## config.mk

```make
export PLATFORM = ihp-sg13g2
export DESIGN_NAME = jpeg_unpack_idct
export DESIGN_NICKNAME = d
export VERILOG_FILES = /design/src/rtl/jpeg_unpack_idct_pkg.sv /design/src/rtl/haar_inv_bfly.sv /design/src/rtl/jpeg_unpack_idct.sv
export SDC_FILE = /design/constraint.sdc
export NUM_CORES = 1
export LEC_CHECK = 0
export BUFFER_PORTS_ARGS = -buffer_cell sg13g2_buf_2
export CAP_MARGIN = 20
export CORE_MARGIN = 25
export CORE_UTILIZATION = 45
export CTS_CLUSTER_DIAMETER = 80
export DETAILED_ROUTE_END_ITERATION = 10
export MAX_ROUTING_LAYER = Metal4
export PLACE_DENSITY_LB_ADDON = 0.08
export REMOVE_ABC_BUFFERS = 1
export SLEW_MARGIN = 25
export SYNTH_ARGS = -nofsm -noshare
export SYNTH_HDL_FRONTEND = slang
export SYNTH_HIERARCHICAL = 1
export SYNTH_SLANG_ARGS = --single-unit
export TNS_END_PERCENT = 5
```

## constraint.sdc

```tcl
create_clock -name clk -period 6 [get_ports clk]
set_clock_uncertainty 0.15 [all_clocks]
set_input_delay 0 -clock clk [delete_from_list [all_inputs] [get_ports clk]]
set_output_delay 0 -clock clk [all_outputs]
set_load 0.02 [all_outputs]
```

## src/rtl/jpeg_unpack_idct_pkg.sv

```systemverilog
// Shared types for the packed-row unpack + inverse Haar path: lane geometry,
// FSM states, the widened coefficient type and the u8 clamp helpers.
package jpeg_unpack_idct_pkg;

    localparam int FIELD_W  = 8;
    localparam int N_FIELDS = 6;
    localparam int LANE_W   = FIELD_W * N_FIELDS;
    localparam int N_LANES  = 8;
    localparam int COEF_W   = 11;

    typedef enum logic [2:0] {IDLE, S1, S2, S3, OUT} state_t;

    typedef logic signed [COEF_W-1:0] coef_t;

    function automatic logic [FIELD_W-1:0] get_field(input logic [LANE_W-1:0] w,
                                                     input logic [2:0] f);
        logic [5:0] lsb;
        lsb = {f, 3'b000};
        return w[lsb +: FIELD_W];
    endfunction

    function automatic coef_t sext8(input logic [FIELD_W-1:0] b);
        return {{(COEF_W-FIELD_W){b[FIELD_W-1]}}, b};
    endfunction

    function automatic logic is_clamped(input coef_t v);
        return v[COEF_W-1] || (v > coef_t'(255));
    endfunction

    function automatic logic [7:0] clamp_u8(input coef_t v);
        if (v[COEF_W-1])
            return 8'd0;
        else if (v > coef_t'(255))
            return 8'd255;
        else
            return v[7:0];
    endfunction

endpackage

```

## src/rtl/haar_inv_bfly.sv

```systemverilog
// Inverse Haar butterfly: sum = a + b, dif = a - b.
// Latency 0 (combinational); no flow control of its own.
// Width must already cover growth; the caller guarantees no overflow.
module haar_inv_bfly #(
    parameter int W = 11
) (
    input  logic signed [W-1:0] a,
    input  logic signed [W-1:0] b,
    output logic signed [W-1:0] sum,
    output logic signed [W-1:0] dif
);

    assign sum = a + b;
    assign dif = a - b;

endmodule

```

## src/rtl/jpeg_unpack_idct.sv

```systemverilog
// Unpacks eight lane words, runs a 3-stage inverse Haar and emits 8 clamped pixels.
// Latency: accept at edge T, out_valid at T+3; single block in flight.
// Backpressure: in_ready only in IDLE; result held in OUT until out_ready.
module jpeg_unpack_idct
    import jpeg_unpack_idct_pkg::*;
#(
    parameter int COEF_FIELD = 5,
    parameter bit CHECK_EN   = 1'b1
) (
    input  logic        clk,
    input  logic        rst,
    input  logic [47:0] y11,
    input  logic [47:0] y21,
    input  logic [47:0] y31,
    input  logic [47:0] y41,
    input  logic [47:0] y51,
    input  logic [47:0] y61,
    input  logic [47:0] y71,
    input  logic [47:0] y81,
    input  logic        in_valid,
    output logic        in_ready,
    output logic [63:0] pix_out,
    output logic        out_valid,
    input  logic        out_ready,
    output logic        mismatch,
    output logic        sat_flag
);

    state_t             state, state_nxt;
    logic [LANE_W-1:0]  lanes [N_LANES];
    coef_t              coef  [N_LANES];
    logic [7:0]         raw   [N_LANES];
    coef_t              sr    [4];
    coef_t              lhs [4], rhs [4], sum [4], dif [4];
    coef_t              pv    [N_LANES];
    logic [63:0]        pix_nxt;
    logic               sat_nxt, mis_nxt;

    assign lanes[0] = y11;
    assign lanes[1] = y21;
    assign lanes[2] = y31;
    assign lanes[3] = y41;
    assign lanes[4] = y51;
    assign lanes[5] = y61;
    assign lanes[6] = y71;
    assign lanes[7] = y81;

    always_ff @(posedge clk or posedge rst) begin
        if (rst)
            state <= IDLE;
        else
            state <= state_nxt;
    end

    always_comb begin
        state_nxt = state;
        case (state)
            IDLE:    if (in_valid) state_nxt = S1;
            S1:      state_nxt = S2;
            S2:      state_nxt = S3;
            S3:      state_nxt = OUT;
            OUT:     if (out_ready) state_nxt = IDLE;
            default: state_nxt = IDLE;
        endcase
    end

    always_comb begin
        in_ready  = (state == IDLE);
        out_valid = (state == OUT);
    end

    // The four butterflies are shared by all stages; the state picks operands.
    always_comb begin
        for (int k = 0; k < 4; k++) begin
            lhs[k] = sr[k];
            rhs[k] = '0;
        end
        case (state)
            S1: begin
                lhs[0] = coef[0];
                rhs[0] = coef[1];
            end
            S2: begin
                rhs[0] = coef[2];
                rhs[1] = coef[3];
            end
            S3: begin
                for (int k = 0; k < 4; k++)
                    rhs[k] = coef[4+k];
            end
            default: ;
        endcase
    end

    for (genvar k = 0; k < 4; k++) begin : g_bfly
        haar_inv_bfly #(.W(COEF_W)) u_bfly (
            .a   (lhs[k]),
            .b   (rhs[k]),
            .sum (sum[k]),
            .dif (dif[k])
        );
    end

    always_comb begin
        pix_nxt = '0;
        sat_nxt = 1'b0;
        mis_nxt = 1'b0;
        for (int k = 0; k < 4; k++) begin
            pv[2*k]   = sum[k];
            pv[2*k+1] = dif[k];
        end
        for (int j = 0; j < N_LANES; j++) begin
            pix_nxt[j*8 +: 8] = clamp_u8(pv[j]);
            sat_nxt           = sat_nxt | is_clamped(pv[j]);
            mis_nxt           = mis_nxt | (clamp_u8(pv[j]) != raw[j]);
        end
        mis_nxt = mis_nxt & CHECK_EN;
    end

    always_ff @(posedge clk or posedge rst) begin
        if (rst) begin
            for (int i = 0; i < N_LANES; i++) begin
                coef[i] <= '0;
                raw[i]  <= '0;
            end
            for (int k = 0; k < 4; k++)
                sr[k] <= '0;
            pix_out  <= '0;
            sat_flag <= 1'b0;
            mismatch <= 1'b0;
        end else begin
            case (state)
                IDLE: begin
                    if (in_valid) begin
                        for (int i = 0; i < N_LANES; i++) begin
                            coef[i] <= sext8(get_field(lanes[i], 3'(COEF_FIELD)));
                            raw[i]  <= lanes[i][7:0];
                        end
                    end
                end
                S1: begin
                    sr[0] <= sum[0];
                    sr[1] <= dif[0];
                end
                S2: begin
                    sr[0] <= sum[0];
                    sr[1] <= dif[0];
                    sr[2] <= sum[1];
                    sr[3] <= dif[1];
                end
                S3: begin
                    pix_out  <= pix_nxt;
                    sat_flag <= sat_nxt;
                    mismatch <= mis_nxt;
                end
                default: ;
            endcase
        end
    end

endmodule

```

Word level (Yosys, flattened, before mapping):

Cells that the tools add are included.

* output and inout bits: 68
* bits of input ports: 388
* logic and storage cells: 103
* register bits after elaboration: 241

* add/sub/neg operators: 8
* reductions and logical operators: 12
* mux-type cells: 23
* eq/ne operators: 14
* bitwise logic cells: 14
* magnitude comparators: 8

Operator list (count)
* $mux 8: 16
* $gt 11x9->1 const B: 8
* $ne 8x8->1: 8
* $add 11x11->11: 4
* $sub 11x11->11: 4
* $pmux 11 s3: 1
* $mux 22: 1
* $pmux 11 s2: 1
* $pmux 3 s5: 1
* $or 1x1->1: 14
* $mux 11: 1
* $logic_or 1x1->1: 8
* $eq 3x2->1 const B: 2
* $mux 3: 2
* $reduce_and 2->1: 2
* $eq 3x1->1 const B: 1
* $eq 3x3->1 const B: 1
* $logic_not 3->1: 1
* $ne 2x1->1 const B: 1
* $ne 2x2->1 const B: 1
* $reduce_or 2->1: 1

Depth between registers and ports, before layout:

Gate-level depths: netlist of the first run.

* depth after elaboration: 14
* depth in mapped cells: 24

By module:

Netlist of the first run, hierarchy kept.

By module, submodules not included
* jpeg_unpack_idct: area an instance 20686.7 sq um, times used 1, cells an instance 1011
* haar_inv_bfly: area an instance 1607.4 sq um, times used 4, cells an instance 156

Worst setup path before layout of the first run:

OpenSTA, ideal clock, no wires.

* kind: register to register
* start: register state[2]
* end: register mismatch
* arrival time: 2.866 ns
* path buffers: 6
* stages on the path, launching flop included: 25
* setup slack: 2.855 ns
* clock period less this slack: 3.145 ns
* library setup time: 0.129 ns
* cells stage by stage: dfrbpq_1 -> buf_2 -> nor2b_1 -> and2_1 -> buf_1 -> buf_1 -> and2_1 -> a21oi_1 -> nand3b_1 -> and4_1 -> or2_1 -> buf_4 -> a21o_1 -> o21ai_1 -> a21oi_1 -> xor2_1 -> buf_2 -> or2_1 -> buf_2 -> a221oi_1 -> o21ai_1 -> nor4_1 -> nand3_1 -> nor4_2 -> a22oi_1

RTL lines
* start: declaration: RTL line jpeg_unpack_idct.sv:29 `state_t state, state_nxt;`
* start signal: assignment: RTL line jpeg_unpack_idct.sv:52 `state <= state_nxt;`
* end signal: assignment: RTL line jpeg_unpack_idct.sv:154 `mismatch <= mis_nxt;`
* end: declaration: RTL line jpeg_unpack_idct.sv:25 `output logic mismatch,`

==> results of run 1 <==
[per-layer routing]
metal | vias to the layer above | global-route usage [%] | share of wire, %
Metal1 | 6774 | - | -
Metal2 | 6178 | 23.8 | 52
Metal3 | 296 | 15.4 | 45
Metal4 | 0 | 0.169 | 3.1
Metal5 | - | - | 0
[worst max-delay path, stage by stage (launching register included)]
cell	delay, ns
dfrbpq_1	0.21
buf_1	0.18
buf_1	0.23
mux2_1	0.17
a22oi_1	0.11
nor2_1	0.26
nand2b_1	0.21
a221oi_1	0.22
or4_1	0.14
nand2_1	0.14
a22oi_1	0.19
a21o_1	0.18
o21ai_1	0.08
xor2_1	0.21
or2_1	0.27
o21ai_1	0.27
xnor2_1	0.24
nor4_1	0.26
nand4_1	0.21
nor4_2	0.25
a22oi_1	0.09
[worst min path at each step]
stage	end	slack, ns	cells past startpoint
final	coef[14]$_DFFE_PP0P_	0.10	3
after global routing	coef[14]$_DFFE_PP0P_	0.07	3
after CTS	coef[82]$_DFFE_PP0P_	0.07	3
after detailed placement	coef[83]$_DFFE_PP0P_	0.04	2
after global placement	coef[39]$_DFFE_PP0P_	0.04	2
after floorplan	state[0]$_DFFE_PP0P_	-0.04	2
[final cells by class]
class / count / area (um^2) / share of cell area (%)
Multi-Input combinational cell: 1213 / 13900 / 42.3
Sequential cell: 241 / 11800 / 36.0
Timing Repair Buffer: 468 / 4960 / 15.1
Clock buffer: 41 / 1660 / 5.07
Inverter: 87 / 475 / 1.45
Clock inverter: 3 / 23.6 / 0.0718
[state kept, by name, indices dropped and copies added (netlist names)]
register	cells
coef	64
pix_out	64
raw	64
lhs	33
sr	11
state	3
mismatch	1
sat_flag	1
[Yosys cell counts]
| library cell | instances | area (um^2) |
|---|---|---|
| and4_1 | 8 | 116 |
| buf_8 | 4 | 94.3 |
| nand4_1 | 27 | 294 |
| nand2_1 | 118 | 856 |
| nor3_1 | 90 | 816 |
| a21oi_1 | 57 | 517 |
| o21ai_1 | 152 | 1380 |
| or3_1 | 8 | 102 |
| or3_2 | 4 | 58.1 |
| buf_4 | 20 | 290 |
| a21o_1 | 59 | 749 |
| nor2_1 | 70 | 508 |
| and3_1 | 5 | 63.5 |
| mux2_2 | 4 | 79.8 |
| xor2_1 | 42 | 610 |
| buf_1 | 44 | 319 |
| nor2b_1 | 51 | 463 |
| nand3b_1 | 9 | 114 |
| a221oi_1 | 29 | 421 |
| inv_1 | 86 | 468 |
| inv_2 | 1 | 7.26 |
| buf_2 | 26 | 236 |
| or4_1 | 7 | 102 |
| dfrbpq_1 | 241 | 11800 |
| nor4_1 | 23 | 250 |
| mux2_1 | 194 | 3520 |
| nand2b_1 | 38 | 345 |
| or2_1 | 27 | 245 |
| or2_2 | 8 | 87.1 |
| nor3_2 | 4 | 65.3 |
| and2_1 | 39 | 354 |
| xnor2_1 | 77 | 1120 |
| nor4_2 | 1 | 21.8 |
| a22oi_1 | 44 | 477 |
| nand3_1 | 18 | 163 |
[per-stage QoR]
stage	hold slack [ns]	instance area, um^2	utilization, %	std cells
2_1_floorplan	-0.0422	26200	-	1541
3_3_place_gp	0.0416	29000	48.9	1876
3_5_place_dp	0.0428	29000	48.9	1876
4_1_cts	0.0683	32800	55.4	2053
5_1_grt	0.0695	32800	55.4	2053
6_report	0.100	32800	55.4	2053
[kinds of logic after synthesis]
logic type / Yosys count / synth area share [%]
compound gates: 341 / 13.1
simple gates: 555 / 18.5
flops: 241 / 43.5
buf+inv: 181 / 5.22
mux: 198 / 13.3
xor+xnor: 119 / 6.37
==> reports/metrics.csv, run 1 <==
metric,value,unit
die_area,87300,um^2
viasPerCell,6.45,
hold_buffers,133,
overflow,0,
via_count,13200,
startpoint,state[1]$_DFFE_PP0P_,
min_period,4.39,ns
status,finished clean,
cts_resized,0,
syn_to_final_growth,21.1,%
place.gp.congestion,0.659,
ant_nets,0,
min_from,y71[43],
die_y,295,um
cts.sinks,241,
crit_path_max_fanout,8,
setup_slack,1.61,ns
finalSetupViolCount,0,
final_cell_mix,"dfrbpq_1, buf_2, mux2_1, o21ai_1, buf_1",
layout_commonest_cell,dfrbpq_1,
antenna_found_initial,0,
dp_hpwl,53500,um
fmax,228,MHz
drv_fanout,0,
drt_iter0_drc,620,
die_w,295,um
wl_metal2,34400,um
grt_pass1_wl,98600,um
pin_count,456,
avgSynthCellArea,16.6,um^2
seq_area_frac_synth,43.5,%
drt_pass1_iterations,5,
nets,2439,
place_ws,1.71,ns
cts_buffers,40,
fin_setup_tns,0,ns
ys_ff_latch,241,
grt_max_degree,9,
wirelength,66200,um
period_share,73.1,%
cts_htree_levels,3,
hold_viol_final,0,
drv_cap,0,
row_count,64,
clock_latency,0.30,ns
worstPathArrival,4.41,ns
drv_slew,0,
syn_area,27100,um^2
rrSetupSlack,1.61,ns
crit_path_end,mismatch$_DFFE_PP0P_,
grt_pass1_vias,13600,
drive_gt1_share,12.9,%
dr_wl_metal4,2050,um
port_buffers,199,
dr_wl_metal3,29700,um
ys_types,35,
grtUsageTotal,13.3,%
clock_path_buffers,3,
root_buffer,buf_8,
yosys_warnings,7,
required,6.02,ns
cts_tree,done,
start_util,45.8,%
synth_cells,1635,
n_tap_cell,0,
setup.worst_path.class,register to register,
post-cts-setup-buffers,0,
core-area,59200,um^2
rr_worst_depth,20,
start_kind,register,
rsz0062_at_grt,no,
r2r-start,state[1]$_DFFE_PP0P_,
worst_pin_slew,0.547,ns
wire_per_inst,32.2,um
r2r_end,mismatch$_DFFE_PP0P_,
end_kind,register,
worst_setup_hold_path_clk_slew,0.03,ns
drc,0,
num-fill-cells,3243,
diodes,0,
hold_path_class,input port to register,
maxSlewHeadroom,78.2,%
Power of run 1 is left out: the tool's default activity adds up to more than one toggle a clock period on the data nets, which glitch-free logic cannot reach.
==> inputs of run 2 (changes only) <==
==> constraint.sdc (replaced) <==
create_clock -name clk -period 4.5 [get_ports clk]
set_clock_uncertainty 0.15 [all_clocks]
set_input_delay 0 -clock clk [delete_from_list [all_inputs] [get_ports clk]]
set_output_delay 0 -clock clk [all_outputs]
set_load 0.02 [all_outputs]
==> reports/metrics.csv, run 2 (same netlist as run 1, synthesis figures left out) <==
metric,value,unit
drv_slew,0,
drc,0,
cts_buffers,41,
worst_pin_slew,0.485,ns
drv_cap,0,
clock_path_buffers,3,
place.gp.congestion,0.653,
setup.worst_path.class,register to register,
start_kind,register,
holdPathStages,3,
cts_tree,done,
multi_input_area,13900,um^2
ant_nets,0,
viasPerCell,6.45,
dp_hpwl,54000,um
drt_pass1_iterations,5,
finalSetupViolCount,0,
nets,2445,
start_util,45.8,%
rsz0062_at_grt,no,
worst_setup_hold_path_clk_slew,0.03,ns
pin_count,456,
n_tap_cell,0,
final_cell_mix,"dfrbpq_1, buf_2, mux2_1, o21ai_1, buf_1",
hold_viol_final,0,
drive_gt1_share,13.1,%
status,finished clean,
grt_max_degree,9,
cts_htree_levels,3,
reg_top3,"coef: 64 flops, pix_out: 64 flops, raw: 64 flops",
rr_worst_depth,21,
grt_pass1_vias,13700,
crit_path_max_fanout,8,
clock_latency,0.30,ns
crit_path_end,mismatch$_DFFE_PP0P_,
via_count,13300,
port_buffers,199,
grtUsageTotal,13.4,%
die_area,87300,um^2
row_count,64,
die_y,295,um
period_share,90.8,%
drt_iter0_drc,847,
syn_to_final_growth,21.4,%
root_buffer,buf_8,
wirelength,66500,um
startpoint,state[0]$_DFFE_PP0P_,
hold_path_class,input port to register,
antenna_found_initial,0,
worstPathArrival,4.10,ns
fin_setup_tns,0,ns
maxSlewHeadroom,80.6,%
seq_area,11800,um^2
diodes,0,
grt_pass1_wl,99000,um
r2r_end,mismatch$_DFFE_PP0P_,
core-area,59200,um^2
min_period,4.09,ns
layout_commonest_cell,dfrbpq_1,
rrSetupSlack,0.41,ns
die_w,295,um
end_kind,register,
cts.sinks,241,
drv_fanout,0,
overflow,0,
wire_per_inst,32.3,um
r2r-start,state[0]$_DFFE_PP0P_,
required,4.51,ns
num-fill-cells,3185,
fmax,245,MHz
run 2: per-stage QoR:
| stage | utilization (%) | cells | setup WS [ns] | hold WS, ns | cell area (um^2) |
|---|---|---|---|---|---|
| after floorplan | - | 1541 | 0.0673 | -0.0422 | 26200 |
| after global placement | 49.0 | 1881 | 0.390 | 0.0421 | 29000 |
| after detailed placement | 49.0 | 1881 | 0.343 | 0.0427 | 29000 |
| after CTS | 55.6 | 2058 | 0.338 | 0.0710 | 32900 |
| after global routing | 55.6 | 2060 | 0.0869 | 0.0696 | 32900 |
| final | 55.6 | 2060 | 0.415 | 0.105 | 32900 |
run 2: how the worst min path moves through the flow:
stage | end | from
2_1_floorplan | state[0]$_DFFE_PP0P_ | in_valid
6_report | raw[45]$_DFFE_PP0P_ | y31[5]
3_5_place_dp | raw[52]$_DFFE_PP0P_ | y21[4]
5_1_grt | coef[47]$_DFFE_PP0P_ | y41[43]
3_3_place_gp | coef[35]$_DFFE_PP0P_ | y51[42]
4_1_cts | raw[57]$_DFFE_PP0P_ | y11[1]
run 2: metal layers:
metal / track usage [%] / wire (um) / vias to the layer above
Metal1: - / - / 6782
Metal2: 23.5 / 33800 / 6148
Metal3: 15.7 / 30000 / 348
Metal4: 0.300 / 2690 / 0
Metal5: - / 0 / -
run 2: timing repair:
action                                  in CTS  in global routing
resized for setup                            0                  0
setup buffers                                0                  2
endpoints found under the setup margin       0                  1
hold endpoints to repair                   131                  0
hold buffers                               131                  0
run 2: worst max-delay path: stages (launching register included):
cell,delay [ns]
dfrbpq_1,0.24
nor2b_1,0.15
nand2b_1,0.11
buf_1,0.19
buf_1,0.17
mux2_1,0.25
nand3_1,0.18
nand2b_1,0.14
and4_1,0.12
or2_1,0.18
a21o_1,0.17
o21ai_1,0.23
a21oi_1,0.17
xor2_1,0.16
or2_1,0.21
buf_1,0.13
o21ai_1,0.21
o21ai_1,0.10
nor4_1,0.20
nand4_1,0.17
nor4_2,0.20
a22oi_1,0.10
run 2: layout make-up:
class	instances	area share (%)
multi-input cells	1213	42.2
flip-flops and latches	241	35.9
repair buffers	473	15.2
clock buffers	43	5.26
inverters	87	1.44
clock inverters	3	0.0661
Power of run 2 is left out for the same reason.
==> inputs of run 3 (changes only) <==
--- a/config.mk
+++ b/config.mk
@@ -12,7 +12,7 @@
 export CTS_CLUSTER_DIAMETER = 80
 export DETAILED_ROUTE_END_ITERATION = 10
 export MAX_ROUTING_LAYER = Metal4
-export PLACE_DENSITY_LB_ADDON = 0.08
+export PLACE_DENSITY = 0.79
 export REMOVE_ABC_BUFFERS = 1
 export SLEW_MARGIN = 25
 export SYNTH_ARGS = -nofsm -noshare
==> reports/metrics.csv, run 3 (same netlist as run 1, synthesis figures left out) <==
metric,value,unit
ant_nets,0,
post-cts-setup-buffers,0,
drc,0,
grt_pass1_vias,13900,
grt_max_degree,9,
overflow,0,
antenna_found_initial,0,
die_y,295,um
worst_pin_slew,0.468,ns
dp_hpwl,52900,um
drive_gt1_share,13.1,%
viasPerCell,6.80,
root_buffer,buf_8,
rrSetupSlack,0.31,ns
period_share,93.1,%
placedCellCount,1873,
drv_cap,0,
cts_tree,done,
port_buffers,199,
drv_fanout,0,
wl_metal2,33800,um
die_w,295,um
dr_wl_metal3,30500,um
syn_to_final_growth,21.1,%
nets,2435,
row_count,64,
cts.sinks,241,
start_util,45.8,%
instances_no_fill,2051,
startpoint,state[1]$_DFFE_PP0P_,
r2r-start,state[1]$_DFFE_PP0P_,
num-fill-cells,3095,
path_common_cell,a22oi_1,
rr_worst_depth,18,
grt_pass1_wl,102000,um
grtUsageTotal,13.6,%
crit_chain,nor2b_1 -> a22oi_1 -> nor2_1 -> nand2b_1 -> a221oi_1 -> or4_1 -> nand2_1 -> a22oi_1 -> a21o_1 -> o21ai_1 -> xor2_1 -> or2_1 -> o21ai_1 -> xnor2_1 -> nor3_1 -> nand4_1 -> nor4_2 -> a22oi_1,
n_tap_cell,0,
final_cell_mix,"dfrbpq_1, buf_2, mux2_1, o21ai_1, buf_1",
wirelength,68100,um
rsz0062_at_grt,no,
drt_iter0_drc,1098,
crit_path_max_fanout,8,
hold_viol_final,0,
via_count,14000,
diodes,0,
core-area,59200,um^2
reg_top3,"coef: 64 flops, pix_out: 64 flops, raw: 64 flops",
setup.worst_path.class,register to register,
r2r_end,mismatch$_DFFE_PP0P_,
clock_latency,0.30,ns
holdPathStages,3,
required,4.52,ns
multi_input_area,13900,um^2
status,finished clean,
drv_slew,0,
maxSlewHeadroom,81.3,%
pin_count,456,
seq_area,11800,um^2
hold_path_class,input port to register,
cts_htree_levels,3,
worstPathArrival,4.21,ns
cts_buffers,41,
drt_pass1_iterations,5,
place.gp.congestion,0.698,
finalSetupViolCount,0,
wire_per_inst,33.2,um
hold_end,coef[35]$_DFFE_PP0P_,
layout_commonest_cell,dfrbpq_1,
fmax,239,MHz
fin_setup_tns,0,ns
critPathMaxStageDelay,0.36,ns
dr_wl_metal4,3790,um
slowest_stage,nor2b_1,
end_kind,register,
clock_path_buffers,3,
worst_setup_hold_path_clk_slew,0.03,ns
min_period,4.19,ns
whs,0.103,ns
start_kind,register,
die_area,87300,um^2
min_from,y51[42],
-- run 3: repair_timing --
action,CTS,global route
endpoints found under the setup margin,0,0
resized for setup,0,0
endpoints found under the hold margin,132,0
hold buffers,131,0
-- run 3: worst max path at each step --
stage,endpoint,slack (ns)
floorplan,coef[0]$_DFFE_PP0P_,0.07
global placement,mismatch$_DFFE_PP0P_,0.54
detailed placement,mismatch$_DFFE_PP0P_,0.43
CTS,mismatch$_DFFE_PP0P_,0.39
global route,mismatch$_DFFE_PP0P_,0.07
finish,mismatch$_DFFE_PP0P_,0.31
-- run 3: final cells by class --
cell class	count	area share [%]
Clock inverter	4	0.0939
Multi-Input combinational cell	1213	42.3
Clock buffer	43	5.21
Timing Repair Buffer	463	15.0
Sequential cell	241	36.0
Inverter	87	1.45
-- run 3: critical path: cells and delay by family (launching register included) --
family / cells / cell delay (ns)
AOI/OAI and AO/OA: 7 / 1.17
xor gates and xnor gates: 2 / 0.43
DFF: 1 / 0.24
and+or+nand+nor: 9 / 2.09
-- run 3: stage by stage --
| step | setup WS (ns) | cell area [um^2] | util [%] |
|---|---|---|---|
| 4_1_cts | 0.391 | 32800 | 55.4 |
| 6_report | 0.309 | 32800 | 55.4 |
| 3_3_place_gp | 0.543 | 29000 | 48.9 |
| 3_5_place_dp | 0.427 | 29000 | 48.9 |
| 5_1_grt | 0.0729 | 32800 | 55.4 |
| 2_1_floorplan | 0.0673 | 26200 | - |
-- run 3: per-layer routing --
layer | GRT usage (%) | vias to the layer above | share of wire, %
Metal5 | - | - | 0
Metal2 | 24.2 | 6578 | 50
Metal3 | 15.6 | 594 | 45
Metal4 | 0.542 | 0 | 5.6
Metal1 | - | 6780 | -
Power of run 3 is left out for the same reason.
